`config.mk`:
```
export PLATFORM = ihp-sg13g2
export DESIGN_NAME = cache_write_merge_flat
export DESIGN_NICKNAME = d
export VERILOG_FILES = /design/src/rtl/cache_write_merge_pkg.sv /design/src/rtl/cache_write_merge_if.sv /design/src/rtl/cache_write_merge_line_byte_merge.sv /design/src/rtl/cache_write_merge.sv /design/src/flat_wrapper.sv
export SDC_FILE = /design/constraint.sdc
export NUM_CORES = 1
export LEC_CHECK = 0
export ABC_CLOCK_PERIOD_IN_PS = 2190
export BUFFER_PORTS_ARGS = -buffer_cell sg13g2_buf_2
export CORE_ASPECT_RATIO = 0.9
export CORE_MARGIN = 20
export CORE_UTILIZATION = 49
export DETAILED_ROUTE_END_ITERATION = 8
export PLACE_DENSITY = 0.74
export SETUP_SLACK_MARGIN = 0.15
export SYNTH_ARGS = -nofsm -noshare
export SYNTH_HDL_FRONTEND = slang
export SYNTH_HIERARCHICAL = 1
export SYNTH_SLANG_ARGS = --single-unit
```
`constraint.sdc`:
```
create_clock -name clk -period 2.19 [get_ports clk]
set_clock_uncertainty 0.05 [all_clocks]
set_input_delay 0.1095 -clock clk [delete_from_list [all_inputs] [get_ports clk]]
set_output_delay 0.1095 -clock clk [all_outputs]
set_load 0.005 [all_outputs]
```
`src/rtl/cache_write_merge_pkg.sv`:
```
// Shared types for the write-combining buffer: FSM states and default-size
// cache line, offset and byte-mask types.
package cache_write_merge_pkg;

    localparam int DEF_WORD_BYTES = 2;
    localparam int DEF_LINE_WORDS = 8;
    localparam int DEF_ADDR_WIDTH = 16;
    localparam int DEF_LINE_BYTES = DEF_WORD_BYTES * DEF_LINE_WORDS;

    typedef enum logic [1:0] {
        IDLE  = 2'd0,
        MERGE = 2'd1,
        DRAIN = 2'd2
    } cwm_state_e;

    typedef logic [8*DEF_LINE_BYTES-1:0]         cache_line_t;
    typedef logic [$clog2(DEF_LINE_BYTES)-1:0]   cache_offset_t;
    typedef logic [DEF_WORD_BYTES-1:0]           cache_wmask_t;
    typedef logic [DEF_LINE_BYTES-1:0]           line_bmask_t;

    // Bit width able to hold v-1, never below one bit.
    function automatic int clog2_min1(input int v);
        return (v <= 2) ? 1 : $clog2(v);
    endfunction

endpackage

```
`src/rtl/cache_write_merge_if.sv`:
```
// CPU write channel, cache drain channel and status of the write-combining buffer.
interface cache_write_merge_if #(
    parameter int WORD_BYTES = 2,
    parameter int LINE_WORDS = 8,
    parameter int ADDR_WIDTH = 16
);
    localparam int LINE_BYTES = WORD_BYTES * LINE_WORDS;

    logic                    wr_valid;
    logic                    wr_ready;
    logic [ADDR_WIDTH-1:0]   wr_addr;
    logic [8*WORD_BYTES-1:0] wr_data;
    logic [WORD_BYTES-1:0]   wr_wmask;
    logic                    flush;
    logic                    out_valid;
    logic                    out_ready;
    logic [ADDR_WIDTH-1:0]   out_addr;
    logic [8*LINE_BYTES-1:0] out_line;
    logic [LINE_BYTES-1:0]   out_bmask;
    logic                    empty;

    modport master (
        output wr_valid, wr_addr, wr_data, wr_wmask, flush, out_ready,
        input  wr_ready, out_valid, out_addr, out_line, out_bmask, empty
    );

    modport slave (
        input  wr_valid, wr_addr, wr_data, wr_wmask, flush, out_ready,
        output wr_ready, out_valid, out_addr, out_line, out_bmask, empty
    );

endinterface

```
`src/rtl/cache_write_merge_line_byte_merge.sv`:
```
// Combinational per-byte merge of one byte-masked word into a cache line;
// also reports which line bytes were selected.
module line_byte_merge
    import cache_write_merge_pkg::*;
#(
    parameter int WORD_BYTES = DEF_WORD_BYTES,
    parameter int LINE_WORDS = DEF_LINE_WORDS,
    localparam int LINE_BYTES = WORD_BYTES * LINE_WORDS,
    localparam int IDX_W      = $clog2(LINE_WORDS)
) (
    input  logic [8*LINE_BYTES-1:0] i_line,
    input  logic [IDX_W-1:0]        i_idx,
    input  logic [8*WORD_BYTES-1:0] i_data,
    input  logic [WORD_BYTES-1:0]   i_wmask,
    output logic [8*LINE_BYTES-1:0] o_line,
    output logic [LINE_BYTES-1:0]   o_sel
);

    for (genvar b = 0; b < LINE_BYTES; b++) begin : g_byte
        localparam int WORD = b / WORD_BYTES;
        localparam int LANE = b % WORD_BYTES;

        assign o_sel[b]        = (i_idx == IDX_W'(WORD)) && i_wmask[LANE];
        assign o_line[8*b +: 8] = o_sel[b] ? i_data[8*LANE +: 8] : i_line[8*b +: 8];
    end

endmodule

```
`src/rtl/cache_write_merge.sv`:
```
// Single-line write-combining buffer: merges byte-masked word writes into one
// line and drains it to the cache on flush, line change or idle timeout.
module cache_write_merge
    import cache_write_merge_pkg::*;
#(
    parameter int WORD_BYTES = DEF_WORD_BYTES,
    parameter int LINE_WORDS = DEF_LINE_WORDS,
    parameter int ADDR_WIDTH = DEF_ADDR_WIDTH,
    parameter int TIMEOUT    = 15
) (
    input logic clk,
    input logic rst,
    cache_write_merge_if.slave bus
);

    localparam int LINE_BYTES = WORD_BYTES * LINE_WORDS;
    localparam int OFF_W      = $clog2(LINE_BYTES);
    localparam int WB_W       = $clog2(WORD_BYTES);
    localparam int IDX_W      = OFF_W - WB_W;
    localparam int TAG_W      = ADDR_WIDTH - OFF_W;
    localparam int TMR_W      = clog2_min1(TIMEOUT + 1);
    localparam int TMO_LAST   = (TIMEOUT > 0) ? TIMEOUT - 1 : 0;
    localparam logic [TMR_W-1:0] TMR_MAX = {TMR_W{1'b1}};

    cwm_state_e              r_state, w_state_nxt;
    logic [8*LINE_BYTES-1:0] r_line,  w_line_nxt;
    logic [LINE_BYTES-1:0]   r_bmask, w_bmask_nxt;
    logic [TAG_W-1:0]        r_tag,   w_tag_nxt;
    logic [TMR_W-1:0]        r_timer, w_timer_nxt;

    logic                    w_wr_ready;
    logic                    w_out_valid;
    logic [TAG_W-1:0]        w_tag;
    logic [IDX_W-1:0]        w_idx;
    logic                    w_tag_hit;
    logic [8*LINE_BYTES-1:0] w_merged;
    logic [LINE_BYTES-1:0]   w_sel;

    assign w_tag     = bus.wr_addr[ADDR_WIDTH-1:OFF_W];
    assign w_idx     = bus.wr_addr[OFF_W-1:WB_W];
    assign w_tag_hit = (w_tag == r_tag);

    if (WB_W > 0) begin : g_lo
        logic w_unused_lo;
        assign w_unused_lo = ^bus.wr_addr[WB_W-1:0];
    end

    line_byte_merge #(
        .WORD_BYTES (WORD_BYTES),
        .LINE_WORDS (LINE_WORDS)
    ) u_merge (
        .i_line  (r_line),
        .i_idx   (w_idx),
        .i_data  (bus.wr_data),
        .i_wmask (bus.wr_wmask),
        .o_line  (w_merged),
        .o_sel   (w_sel)
    );

    always_ff @(posedge clk) begin
        if (rst) r_state <= IDLE;
        else     r_state <= w_state_nxt;
    end

    // A hit write merges even when the same cycle triggers a drain, so its
    // bytes travel with the drained line.
    always_comb begin
        w_state_nxt = r_state;
        w_line_nxt  = r_line;
        w_bmask_nxt = r_bmask;
        w_tag_nxt   = r_tag;
        w_timer_nxt = r_timer;
        w_wr_ready  = 1'b0;
        w_out_valid = 1'b0;
        case (r_state)
            IDLE: begin
                w_wr_ready = 1'b1;
                if (bus.wr_valid && (|bus.wr_wmask)) begin
                    w_tag_nxt   = w_tag;
                    w_line_nxt  = w_merged;
                    w_bmask_nxt = w_sel;
                    w_timer_nxt = '0;
                    w_state_nxt = MERGE;
                end
            end
            MERGE: begin
                w_wr_ready = w_tag_hit;
                if (bus.wr_valid && w_tag_hit) begin
                    w_line_nxt  = w_merged;
                    w_bmask_nxt = r_bmask | w_sel;
                    w_timer_nxt = '0;
                end else if (r_timer != TMR_MAX) begin
                    w_timer_nxt = r_timer + 1'b1;
                end
                if (bus.wr_valid && !w_tag_hit) begin
                    w_state_nxt = DRAIN;
                end else if (bus.flush) begin
                    w_state_nxt = DRAIN;
                end else if ((TIMEOUT != 0) && !bus.wr_valid && (r_timer == TMR_W'(TMO_LAST))) begin
                    w_state_nxt = DRAIN;
                end
            end
            DRAIN: begin
                w_out_valid = 1'b1;
                if (bus.out_ready) begin
                    w_bmask_nxt = '0;
                    w_timer_nxt = '0;
                    w_state_nxt = IDLE;
                end
            end
            default: w_state_nxt = IDLE;
        endcase
    end

    always_ff @(posedge clk) begin
        if (rst) begin
            r_line  <= '0;
            r_bmask <= '0;
            r_tag   <= '0;
            r_timer <= '0;
        end else begin
            r_line  <= w_line_nxt;
            r_bmask <= w_bmask_nxt;
            r_tag   <= w_tag_nxt;
            r_timer <= w_timer_nxt;
        end
    end

    assign bus.wr_ready  = w_wr_ready;
    assign bus.out_valid = w_out_valid;
    assign bus.out_addr  = {r_tag, {OFF_W{1'b0}}};
    assign bus.out_line  = r_line;
    assign bus.out_bmask = r_bmask;
    assign bus.empty     = (r_state == IDLE);

endmodule

```
`src/flat_wrapper.sv`:
```
// flat-port wrapper written by rule: the top's interface ports become plain ports
module cache_write_merge_flat import cache_write_merge_pkg::*;
#(
    parameter int WORD_BYTES = DEF_WORD_BYTES,
    parameter int LINE_WORDS = DEF_LINE_WORDS,
    parameter int ADDR_WIDTH = DEF_ADDR_WIDTH,
    parameter int TIMEOUT    = 15
)
  (clk, rst, bus_wr_valid, bus_wr_addr, bus_wr_data, bus_wr_wmask, bus_flush, bus_out_ready, bus_wr_ready, bus_out_valid, bus_out_addr, bus_out_line, bus_out_bmask, bus_empty);
  cache_write_merge_if #(.WORD_BYTES(WORD_BYTES), .LINE_WORDS(LINE_WORDS), .ADDR_WIDTH(ADDR_WIDTH)) bus_i ();
  input logic clk;
  input logic rst;
  input wire logic [$bits(bus_i.wr_valid)-1:0] bus_wr_valid;
  input wire logic [$bits(bus_i.wr_addr)-1:0] bus_wr_addr;
  input wire logic [$bits(bus_i.wr_data)-1:0] bus_wr_data;
  input wire logic [$bits(bus_i.wr_wmask)-1:0] bus_wr_wmask;
  input wire logic [$bits(bus_i.flush)-1:0] bus_flush;
  input wire logic [$bits(bus_i.out_ready)-1:0] bus_out_ready;
  output wire logic [$bits(bus_i.wr_ready)-1:0] bus_wr_ready;
  output wire logic [$bits(bus_i.out_valid)-1:0] bus_out_valid;
  output wire logic [$bits(bus_i.out_addr)-1:0] bus_out_addr;
  output wire logic [$bits(bus_i.out_line)-1:0] bus_out_line;
  output wire logic [$bits(bus_i.out_bmask)-1:0] bus_out_bmask;
  output wire logic [$bits(bus_i.empty)-1:0] bus_empty;
  assign bus_i.wr_valid = bus_wr_valid;
  assign bus_i.wr_addr = bus_wr_addr;
  assign bus_i.wr_data = bus_wr_data;
  assign bus_i.wr_wmask = bus_wr_wmask;
  assign bus_i.flush = bus_flush;
  assign bus_i.out_ready = bus_out_ready;
  assign bus_wr_ready = bus_i.wr_ready;
  assign bus_out_valid = bus_i.out_valid;
  assign bus_out_addr = bus_i.out_addr;
  assign bus_out_line = bus_i.out_line;
  assign bus_out_bmask = bus_i.out_bmask;
  assign bus_empty = bus_i.empty;
  cache_write_merge #(.WORD_BYTES(WORD_BYTES), .LINE_WORDS(LINE_WORDS), .ADDR_WIDTH(ADDR_WIDTH), .TIMEOUT(TIMEOUT)) u_core (.clk(clk), .rst(rst), .bus(bus_i));
endmodule
```
==> results of run 1 <==
-- worst reg2reg max path: cells and delay by family, from the launching register on --
| family | cells | stage delay, ns |
|---|---|---|
| buffers and inverters | 2 | 0.75 |
| flip-flops | 1 | 0.23 |
| AND/OR/NAND/NOR | 3 | 0.45 |
| AO/OA/AOI/OAI | 2 | 0.23 |
-- metrics by stage --
stage	area [um2]	power (mW)	setup slack (ns)	utilization
3_5_place_dp	20200	4.84	0.487	0.564
2_1_floorplan	19100	4.77	0.909	-
4_1_cts	22000	8.02	0.423	0.615
5_1_grt	22000	8.23	0.245	0.615
6_report	22000	8.02	0.370	0.615
3_3_place_gp	20200	4.83	0.507	0.564
-- Yosys cell counts, types with 2 or more instances --
| master | instances |
|---|---|
| nand2b_2 | 4 |
| mux2_1 | 256 |
| buf_2 | 2 |
| nand2_1 | 47 |
| dfrbpq_1 | 162 |
| a21o_1 | 2 |
| o21ai_1 | 18 |
| a221oi_1 | 2 |
| xnor2_1 | 4 |
| nand3_1 | 6 |
| inv_1 | 31 |
| buf_4 | 17 |
| or2_1 | 8 |
| nand2b_1 | 6 |
| a21oi_1 | 17 |
| a21oi_2 | 2 |
| and2_1 | 3 |
| nand4_1 | 5 |
| nor4_1 | 2 |
| nor2_1 | 9 |
| nor2_2 | 3 |
| nor2b_1 | 257 |
| dlygate4sd2_1 | 17 |
| nor4_2 | 2 |
| buf_1 | 23 |
| buf_8 | 5 |
| buf_16 | 13 |
| xor2_1 | 8 |
-- where the power goes --
part | internal (mW) | total (mW) | switching, mW
combinational | 0.348 | 0.717 | 0.369
sequential | 4.09 | 4.12 | 0.0313
clock | 2.17 | 3.18 | 1.01
-- worst max-delay path by stage --
stage | end | slack, ns | cells past startpoint
after floorplan | u_core/bus.out_line[0] | 0.91 | 7
after global placement | u_core/bus.out_line[101] | 0.51 | 7
after detailed placement | u_core/bus.out_line[101] | 0.49 | 7
after CTS | u_core/r_state[1] | 0.42 | 7
after global routing | u_core/r_state[1] | 0.25 | 7
final | u_core/r_state[1] | 0.37 | 7
-- metal layers --
metal	GRT usage	vias to the layer above	wire [um]
Metal4	0	2	929
Metal5	0	-	23
Metal1	-	3951	-
Metal3	0.155	121	17500
Metal2	0.250	3304	21500
-- state kept, by name (all words and copies together), names as in the netlist --
| register | count |
|---|---|
| u_core/bus.out_line | 128 |
| u_core/bus.out_bmask | 16 |
| u_core/r_tag | 12 |
| u_core/r_timer | 4 |
| u_core/r_state | 2 |
-- logic make-up after synthesis --
family,Yosys count
and+or+nand+nor,357
muxes,256
AOI/OAI and AO/OA,42
buffers and inverters,108
other,2
DFF,162
xor gates and xnor gates,12
-- repair_timing --
| action | in CTS | in global routing |
|---|---|---|
| endpoints found under the setup margin | 0 | 0 |
| resized for setup | 0 | 0 |
| hold endpoints to repair | 16 | 0 |
| hold buffers | 18 | 0 |
-- cell type report --
cell class              instances  area, um2  area share
repair buffers                306       2740       0.125
clock buffers                  49       1500      0.0683
inverters                      31        169     0.00766
clock inverters                 2       10.9    0.000494
flip-flops and latches        162       7940       0.360
multi-input cells             667       8450       0.384
tie cells                     166       1200      0.0547
==> results.yml, run 1 <==
critical_path:
  worstSetupEndpointType: "flop"
  crit_path_max_fanout: 6
  r2r-start: "u_core/r_timer[1]"
  crit_chain: "nand3_1 > nor3_1 > nor4_1 > dlygate4sd3_1 > a21oi_1 > a21o_1 > dlygate4sd3_1"
  crit_slowest_cell: "dlygate4sd3_1"
  regToRegEndpoint: "u_core/r_state[1]"
  critPathTopFamily: "buffers and inverters"
  cp_num_buf_inv: 2
  cp_common_cell: "dlygate4sd3_1"
  r2r_slack_ns: 0.37
  r2r_cells: 7
  critPathKind: "flop to flop"
  crit_start: "u_core/r_timer[1]"
  arrival_ns: 2.03
  slowest_delay_ns: 0.39
  cp-start-kind: "flop"
  crit_required_ns: 2.40
clock_tree:
  cts.sinks: 162
  post-cts-setup-buffers: 0
  clk_path_buf_depth: 3
  clkLatencyLatePin_ns: 0.37
  cts_root_buf: "buf_8"
  path_clk_slew_ns: 0.03
  cts_buffers: 49
  h-tree-depth: 5
  tritoncts: "done"
placed_design:
  place_congestion: 0.527
  dp.cells: 1314
  post-dp-hpwl_um: 30100
  portBuffers: 196
floorplan:
  io_pins: 202
  die_w_um: 242
  fp.coreArea_um2: 35800
  fp.dieArea_um2: 53600
  placementRows: 47
  tap_cells: 0
  die_y_um: 222
  start_util: 0.501
synth:
  synthMuxAreaShare: 0.259
  avgSynthCellArea_um2: 19.1
  synth_compound_area_frac: 0.0229
  netlist_area_um2: 18000
  synth_top_cell_by_area: "dfrbpq_1"
  synth_top_area_frac: 0.442
  synth_cell_type_count: 36
  yosys.area_share.simple: 0.179
  synthTopCellsByArea: "dfrbpq_1 44%, mux2_1 26%, nor2b_1 13%, buf_16 3.3%, nand2_1 1.9%"
  syn_inst: 939
  synth_xor_area_frac: 0.00970
  synth-main-ff-cell: "dfrbpq_1"
  ys_seq_area_frac: 0.442
  synth-seq-cells: 162
  ys_warn_count: 5
  synth_comb_area_leader: "multiplexers"
pwr:
  total_leakage_power_nw: 1010
  peakVddDrop_uv: 15000
  p_per_area_nw_per_um2: 364
sta:
  finalMaxSlewViolations: 0
  finalSetupViolations: 0
  tightestPinTransition_ns: 0.325
  whs_ns: 0.0414
  fin_crit_sh: 0.831
  post-route-min-period_ns: 1.82
  fanout_violations: 1
  rsz0062_at_grt: "no"
  fmax_mhz: 549
  maxSlewHeadroom: 0.870
  fin_tns_setup_ns: 0
  hold_violations: 0
grt:
  grt_max_degree: 17
  grt_pass1_wl_um: 58300
  grtUsageTotal: 0.0985
  first_global_vias: 7538
  grt_antenna_before_repair: 0
  grt-ovfl-total: 0
min_path:
  worstHoldStart: "bus_wr_addr[1]"
  hold_end: "u_core/bus.out_bmask[1]"
  hold_class: "input port to flop"
  hold_depth: 6
drt:
  ant_nets: 0
  via_per_inst: 5.33
  drc: 0
  drtIter0Drc: 320
  routed_wl_um: 39900
  num_vias: 7378
  drt-wirelength-per-cell_um: 28.9
  first_pass_iters: 4
layout:
  finalNonFillerCells: 1383
  n_fill_cell: 1823
  layout_commonest_cell: "nor2b_1"
  layout_common_cells: "257 x nor2b_1, 256 x mux2_1, 197 x buf_2, 162 x dfrbpq_1, 162 x tiehi"
  diodes: 0
  drive_above_1_share: 0.187
  nNetsFinal: 1422
  area_delta_synth_final_pct: 22.6
status:
  status: "finished with violations"
  violations: "max-fanout violations"
job:
  drv_cap: 0
(Power assumes the default switching activity.)
==> run 2: changes to the inputs <==
--- a/config.mk
+++ b/config.mk
@@ -5,13 +5,14 @@
 export SDC_FILE = /design/constraint.sdc
 export NUM_CORES = 1
 export LEC_CHECK = 0
-export ABC_CLOCK_PERIOD_IN_PS = 2190
+export ABC_AREA = 1
+export ABC_CLOCK_PERIOD_IN_PS = 1500
 export BUFFER_PORTS_ARGS = -buffer_cell sg13g2_buf_2
 export CORE_ASPECT_RATIO = 0.9
 export CORE_MARGIN = 20
 export CORE_UTILIZATION = 49
 export DETAILED_ROUTE_END_ITERATION = 8
-export PLACE_DENSITY = 0.74
+export PLACE_DENSITY = 0.77
 export SETUP_SLACK_MARGIN = 0.15
 export SYNTH_ARGS = -nofsm -noshare
 export SYNTH_HDL_FRONTEND = slang
==> constraint.sdc (replaced) <==
create_clock -name clk -period 1.5 [get_ports clk]
set_clock_uncertainty 0.05 [all_clocks]
set_input_delay 0.075 -clock clk [delete_from_list [all_inputs] [get_ports clk]]
set_output_delay 0.075 -clock clk [all_outputs]
set_load 0.005 [all_outputs]
==> results.yml, run 2 <==
drt:
  num_vias: 10943
  ant_nets: 0
  drtIter0Drc: 758
  first_pass_iters: 5
  via_per_inst: 5.75
  routed_wl_um: 51400
  drc: 0
  drt-wirelength-per-cell_um: 27.0
grt:
  first_global_vias: 10466
  grtUsageTotal: 0.118
  grt-ovfl-total: 0
  grt_pass1_wl_um: 75900
  grt_antenna_before_repair: 0
  grt_max_degree: 17
clock_tree:
  path_clk_slew_ns: 0.03
  clk_path_buf_depth: 3
  clkLatencyLatePin_ns: 0.38
  cts_root_buf: "buf_8"
  tritoncts: "done"
  h-tree-depth: 5
  cts.sinks: 162
  cts_buffers: 49
layout:
  diodes: 0
  n_fill_cell: 1820
  layout_commonest_cell: "nand2_1"
  finalNonFillerCells: 1904
  nNetsFinal: 1943
  drive_above_1_share: 0.247
  layout_common_cells: "428 x nand2_1, 217 x buf_2, 162 x tiehi, 156 x dfrbpq_1, 144 x nor2_1"
  regArea_um2: 7950
  multi_input_area_um2: 9680
  area_delta_synth_final_pct: 33.3
  largest_reg_flops: 128
placed_design:
  post-dp-hpwl_um: 36900
  place_congestion: 0.563
  dp_slack_ns: -0.0460
  portBuffers: 196
  dp.cells: 1822
floorplan:
  start_util: 0.505
  io_pins: 202
  die_w_um: 247
  fp.coreArea_um2: 37500
  fp.dieArea_um2: 56100
  placementRows: 48
  tap_cells: 0
  die_y_um: 227
critical_path:
  critPathKind: "flop to flop"
  crit_path_max_fanout: 7
  arrival_ns: 1.70
  worstSetupEndpointType: "flop"
  crit_required_ns: 1.70
  cp-start-kind: "flop"
sta:
  fmax_mhz: 666
  finalSetupViolations: 1
  tightestPinTransition_ns: 0.282
  rsz0062_at_grt: "yes"
  setup_ws_ns: -0.00130
  fin_crit_sh: 1.00
  fanout_violations: 1
  maxSlewHeadroom: 0.887
  finalMaxSlewViolations: 0
  hold_violations: 0
  post-route-min-period_ns: 1.50
synth:
  synth-main-ff-cell: "dfrbpq_1"
  synth_comb_area_leader: "simple AND/OR/NAND/NOR gates"
  yosys.area_share.simple: 0.451
  synth_compound_area_frac: 0.0275
  synthTopCellsByArea: "dfrbpq_1 42%, nand2_1 17%, nor2_1 9.9%, nand3b_1 8.6%, nand3_1 4.6%"
  synth-seq-cells: 162
  ys_seq_area_frac: 0.418
  syn_inst: 1417
  synth_top_cell_by_area: "dfrbpq_1"
  avgSynthCellArea_um2: 13.4
  synth_xor_area_frac: 0.00918
  synthMuxAreaShare: 0
  yosysMostFrequentCell: "nand2_1"
  ys_warn_count: 5
  synth_cell_type_count: 29
  netlist_area_um2: 19000
  synth_top_area_frac: 0.418
  synthTopCellsByCount: "432 x nand2_1, 259 x nor2_1, 162 x dfrbpq_1, 129 x nand3b_1, 96 x nand3_1"
pwr:
  total_power_mw: 13.7
  peakVddDrop_uv: 10900
  total_leakage_power_nw: 961
  p_per_area_nw_per_um2: 542
min_path:
  hold_class: "input port to flop"
status:
  violations: "max-fanout violations, negative setup slack"
  status: "finished with violations"
job:
  drv_cap: 0
## run 2: path summary, 6_finish.rpt
check,cells past startpoint,slack [ns],startpoint,to
setup / recovery,11,-0.001,u_core/r_tag[8],u_core/bus.out_line[65]
hold / removal,6,0.06,bus_wr_wmask[0],u_core/bus.out_line[71]
setup reg to reg,11,-0.001,u_core/r_tag[8],u_core/bus.out_line[65]
hold reg to reg,2,0.25,u_core/bus.out_bmask[1],u_core/bus.out_bmask[1]
## run 2: final cells by class
class / instances / share of cell area
clock buffer: 49 / 0.0595
clock inverter: 2 / 0.000431
inverter: 42 / 0.00911
multi-input combinational: 1072 / 0.383
sequential: 162 / 0.314
tie: 166 / 0.0476
timing repair buffer: 411 / 0.186
## run 2: metrics by stage
step                hold WS, ns  setup TNS (ns)  utilization  cell area (um2)
floorplan                 0.165               0            -            20200
global placement          0.207          -0.332        0.586            22000
detailed placement        0.205          -0.892        0.586            22000
CTS                      0.0324          -0.670        0.663            24900
global route             0.0316           -7.97        0.674            25300
finish                   0.0620        -0.00130        0.674            25300
## run 2: timing repair
item                       CTS  global route
hold buffers                16             0
setup buffers                7             8
hold endpoints to repair    18             0
pin swaps                   31            19
cloned                       0             0
resized for setup          178            47
setup endpoints to repair  144           154
## run 2: worst max-delay path, stage by stage (launching register included)
cell and delay (ns):
dfrbpq_1 0.21, xnor2_1 0.11, nand3_1 0.10, nor2_2 0.10, nand3_1 0.10, nand2b_2 0.15
buf_8 0.12, buf_16 0.09, buf_8 0.07, nand3b_1 0.05, nand2_1 0.11, nor2_2 0.10
## run 2: kinds of logic after synthesis
logic type,after synthesis
simple gates,1009
buf+inv,181
flops,162
compound gates,51
xor+xnor,12
other cells,2
## run 2: metal layers
metal | part of all wire | vias to the layer above | track usage | routed length (um)
Metal1 | - | 5499 | - | -
Metal2 | 0.50 | 4984 | 0.294 | 25800
Metal3 | 0.44 | 454 | 0.186 | 22500
Metal4 | 0.059 | 6 | 0.00539 | 3060
Metal5 | 0.00047 | - | 0 | 24
## run 2: power by group
part	switching [mW]	total [mW]	internal [mW]
combinational	1.27	2.39	1.12
sequential	0.232	6.64	6.41
clock	1.50	4.66	3.17
==> run 3: changes to the inputs <==
--- a/config.mk
+++ b/config.mk
@@ -5,10 +5,9 @@
 export SDC_FILE = /design/constraint.sdc
 export NUM_CORES = 1
 export LEC_CHECK = 0
-export ABC_AREA = 1
 export ABC_CLOCK_PERIOD_IN_PS = 1500
 export BUFFER_PORTS_ARGS = -buffer_cell sg13g2_buf_2
-export CORE_ASPECT_RATIO = 0.9
+export CORE_ASPECT_RATIO = 1.4
 export CORE_MARGIN = 20
 export CORE_UTILIZATION = 49
 export DETAILED_ROUTE_END_ITERATION = 8
==> results.yml, run 3 (synthesis gave the netlist of run 1 again) <==
floorplan:
  tap_cells: 0
  fp.dieArea_um2: 53800
  start_util: 0.499
  placementRows: 59
  io_pins: 202
  fp.coreArea_um2: 36000
  die_w_um: 202
  die_y_um: 267
drt:
  via_per_inst: 5.49
  dr_wl_metal3_um: 17800
  first_pass_iters: 5
  drt-wirelength-per-cell_um: 29.9
  drt-metal2-wl_um: 23600
  drtIter0Drc: 426
  ant_nets: 0
  metal4_length_um: 1200
  routed_wl_um: 42600
  num_vias: 7813
  drc: 0
placed_design:
  portBuffers: 196
  post-dp-hpwl_um: 30500
  place_congestion: 0.584
  dpl_cell_area_um2: 20400
  dp_slack_ns: -0.0425
  dp.cells: 1326
clock_tree:
  h-tree-depth: 5
  tritoncts: "done"
  cts_root_buf: "buf_8"
  path_clk_slew_ns: 0.03
  cts.sinks: 162
  clkLatencyLatePin_ns: 0.37
  clk_path_buf_depth: 3
  cts_buffers: 49
critical_path:
  r2r-start: "u_core/r_tag[3]"
  regToRegEndpoint: "u_core/r_state[1]"
  cp-start-kind: "flop"
  critPathKind: "flop to flop"
  crit_start: "u_core/r_tag[3]"
  crit_required_ns: 1.70
  worstSetupEndpointType: "flop"
  setup.worst_path.end: "u_core/r_state[1]"
  r2r_cells: 11
  crit_path_max_fanout: 3
  r2r_slack_ns: 0.04
  arrival_ns: 1.67
sta:
  hold_violations: 0
  tightestPinTransition_ns: 0.290
  finalSetupViolations: 0
  maxSlewHeadroom: 0.884
  fmax_mhz: 683
  setup_ws_ns: 0.0367
  fanout_violations: 1
  finalMaxSlewViolations: 0
  fin_tns_setup_ns: 0
  fin_crit_sh: 0.976
  post-route-min-period_ns: 1.46
  rsz0062_at_grt: "yes"
layout:
  area_delta_synth_final_pct: 31.0
  nNetsFinal: 1462
  post-route-util: 0.654
  diodes: 0
  layout_common_cells: "257 x nor2b_1, 256 x mux2_1, 213 x buf_2, 162 x tiehi, 155 x dfrbpq_1"
  drive_above_1_share: 0.226
  n_fill_cell: 1697
  finalNonFillerCells: 1423
  final_area_um2: 23500
  largest_reg_flops: 128
  layout_commonest_cell: "nor2b_1"
grt:
  grt_max_degree: 17
  first_global_vias: 7918
  grt_antenna_before_repair: 0
  grt_pass1_wl_um: 62000
  grt-ovfl-total: 0
  grtUsageTotal: 0.103
status:
  violations: "max-fanout violations"
  status: "finished with violations"
pwr:
  peakVddDrop_uv: 8840
  total_leakage_power_nw: 971
  p_per_area_nw_per_um2: 517
min_path:
  hold_class: "input port to flop"
job:
  drv_cap: 0
==> run 3: changes by cell type in the layout (fill, tap and decap cells not counted), sizes merged, moves of 8 or more <==
cell         delta
nand4          -60
inv            -11
nor2b         +257
dlygate4sd3    +11
nand2b          +8
mux2          +256
nand3b        -128
nand2         -388
nor2          -262
or2             +8
nand3          -90
a21o           -14
buf            -76
==> run 3: report_power, final <==
part	internal, mW	switching, mW
sequential	5.97	0.0482
clock	3.17	1.49
combinational	0.867	0.621
total	10.0	2.16
==> run 3: worst max-delay path, stage by stage (launching register included) <==
cell	delay (ns)
dfrbpq_2	0.19
xnor2_1	0.11
buf_1	0.11
buf_1	0.07
buf_1	0.07
buf_1	0.09
buf_1	0.08
buf_1	0.07
nand4_1	0.12
nor4_2	0.18
a21oi_2	0.10
a21o_1	0.12
==> run 3: per-layer routing <==
layer	global-route usage	up-vias	share of wire
Metal5	0	-	0.000023
Metal4	0.00284	2	0.028
Metal3	0.151	162	0.42
Metal2	0.273	3598	0.55
Metal1	-	4051	-
==> run 3: worst min-delay path by stage <==
stage / slack [ns] / startpoint / endpoint / depth (start not counted)
after floorplan: 0.13 / bus_wr_addr[4] / u_core/r_tag[0] / 2
after global placement: 0.21 / bus_wr_addr[10] / u_core/r_tag[6] / 3
after detailed placement: 0.21 / bus_wr_addr[11] / u_core/r_tag[7] / 3
after CTS: 0.01 / bus_wr_addr[2] / u_core/bus.out_bmask[1] / 6
after global routing: 0.03 / bus_wr_addr[2] / u_core/bus.out_bmask[1] / 6
final: 0.04 / bus_wr_addr[2] / u_core/bus.out_bmask[1] / 6
==> run 3: what timing repair did <==
action,CTS,global route
endpoints found under the hold margin,18,0
pin swaps,10,13
hold buffers,27,0
setup buffers,13,6
endpoints found under the setup margin,141,150
resized for setup,70,26
==> run 3: area by class of cell <==
type,count,area (um2),share of cell area
timing repair buffer,346,4190,0.178
clock buffer,49,1500,0.0640
inverter,31,169,0.00717
sequential,162,7950,0.338
multi-input combinational,667,8490,0.361
tie,166,1200,0.0512
clock inverter,2,10.9,0.000463
==> run 3: per-stage QoR <==
step                hold slack (ns)  power, mW
global route                 0.0319       12.5
detailed placement            0.215       7.12
global placement              0.207       7.10
finish                       0.0395       12.2
floorplan                     0.131       6.96
CTS                         0.00970       12.1
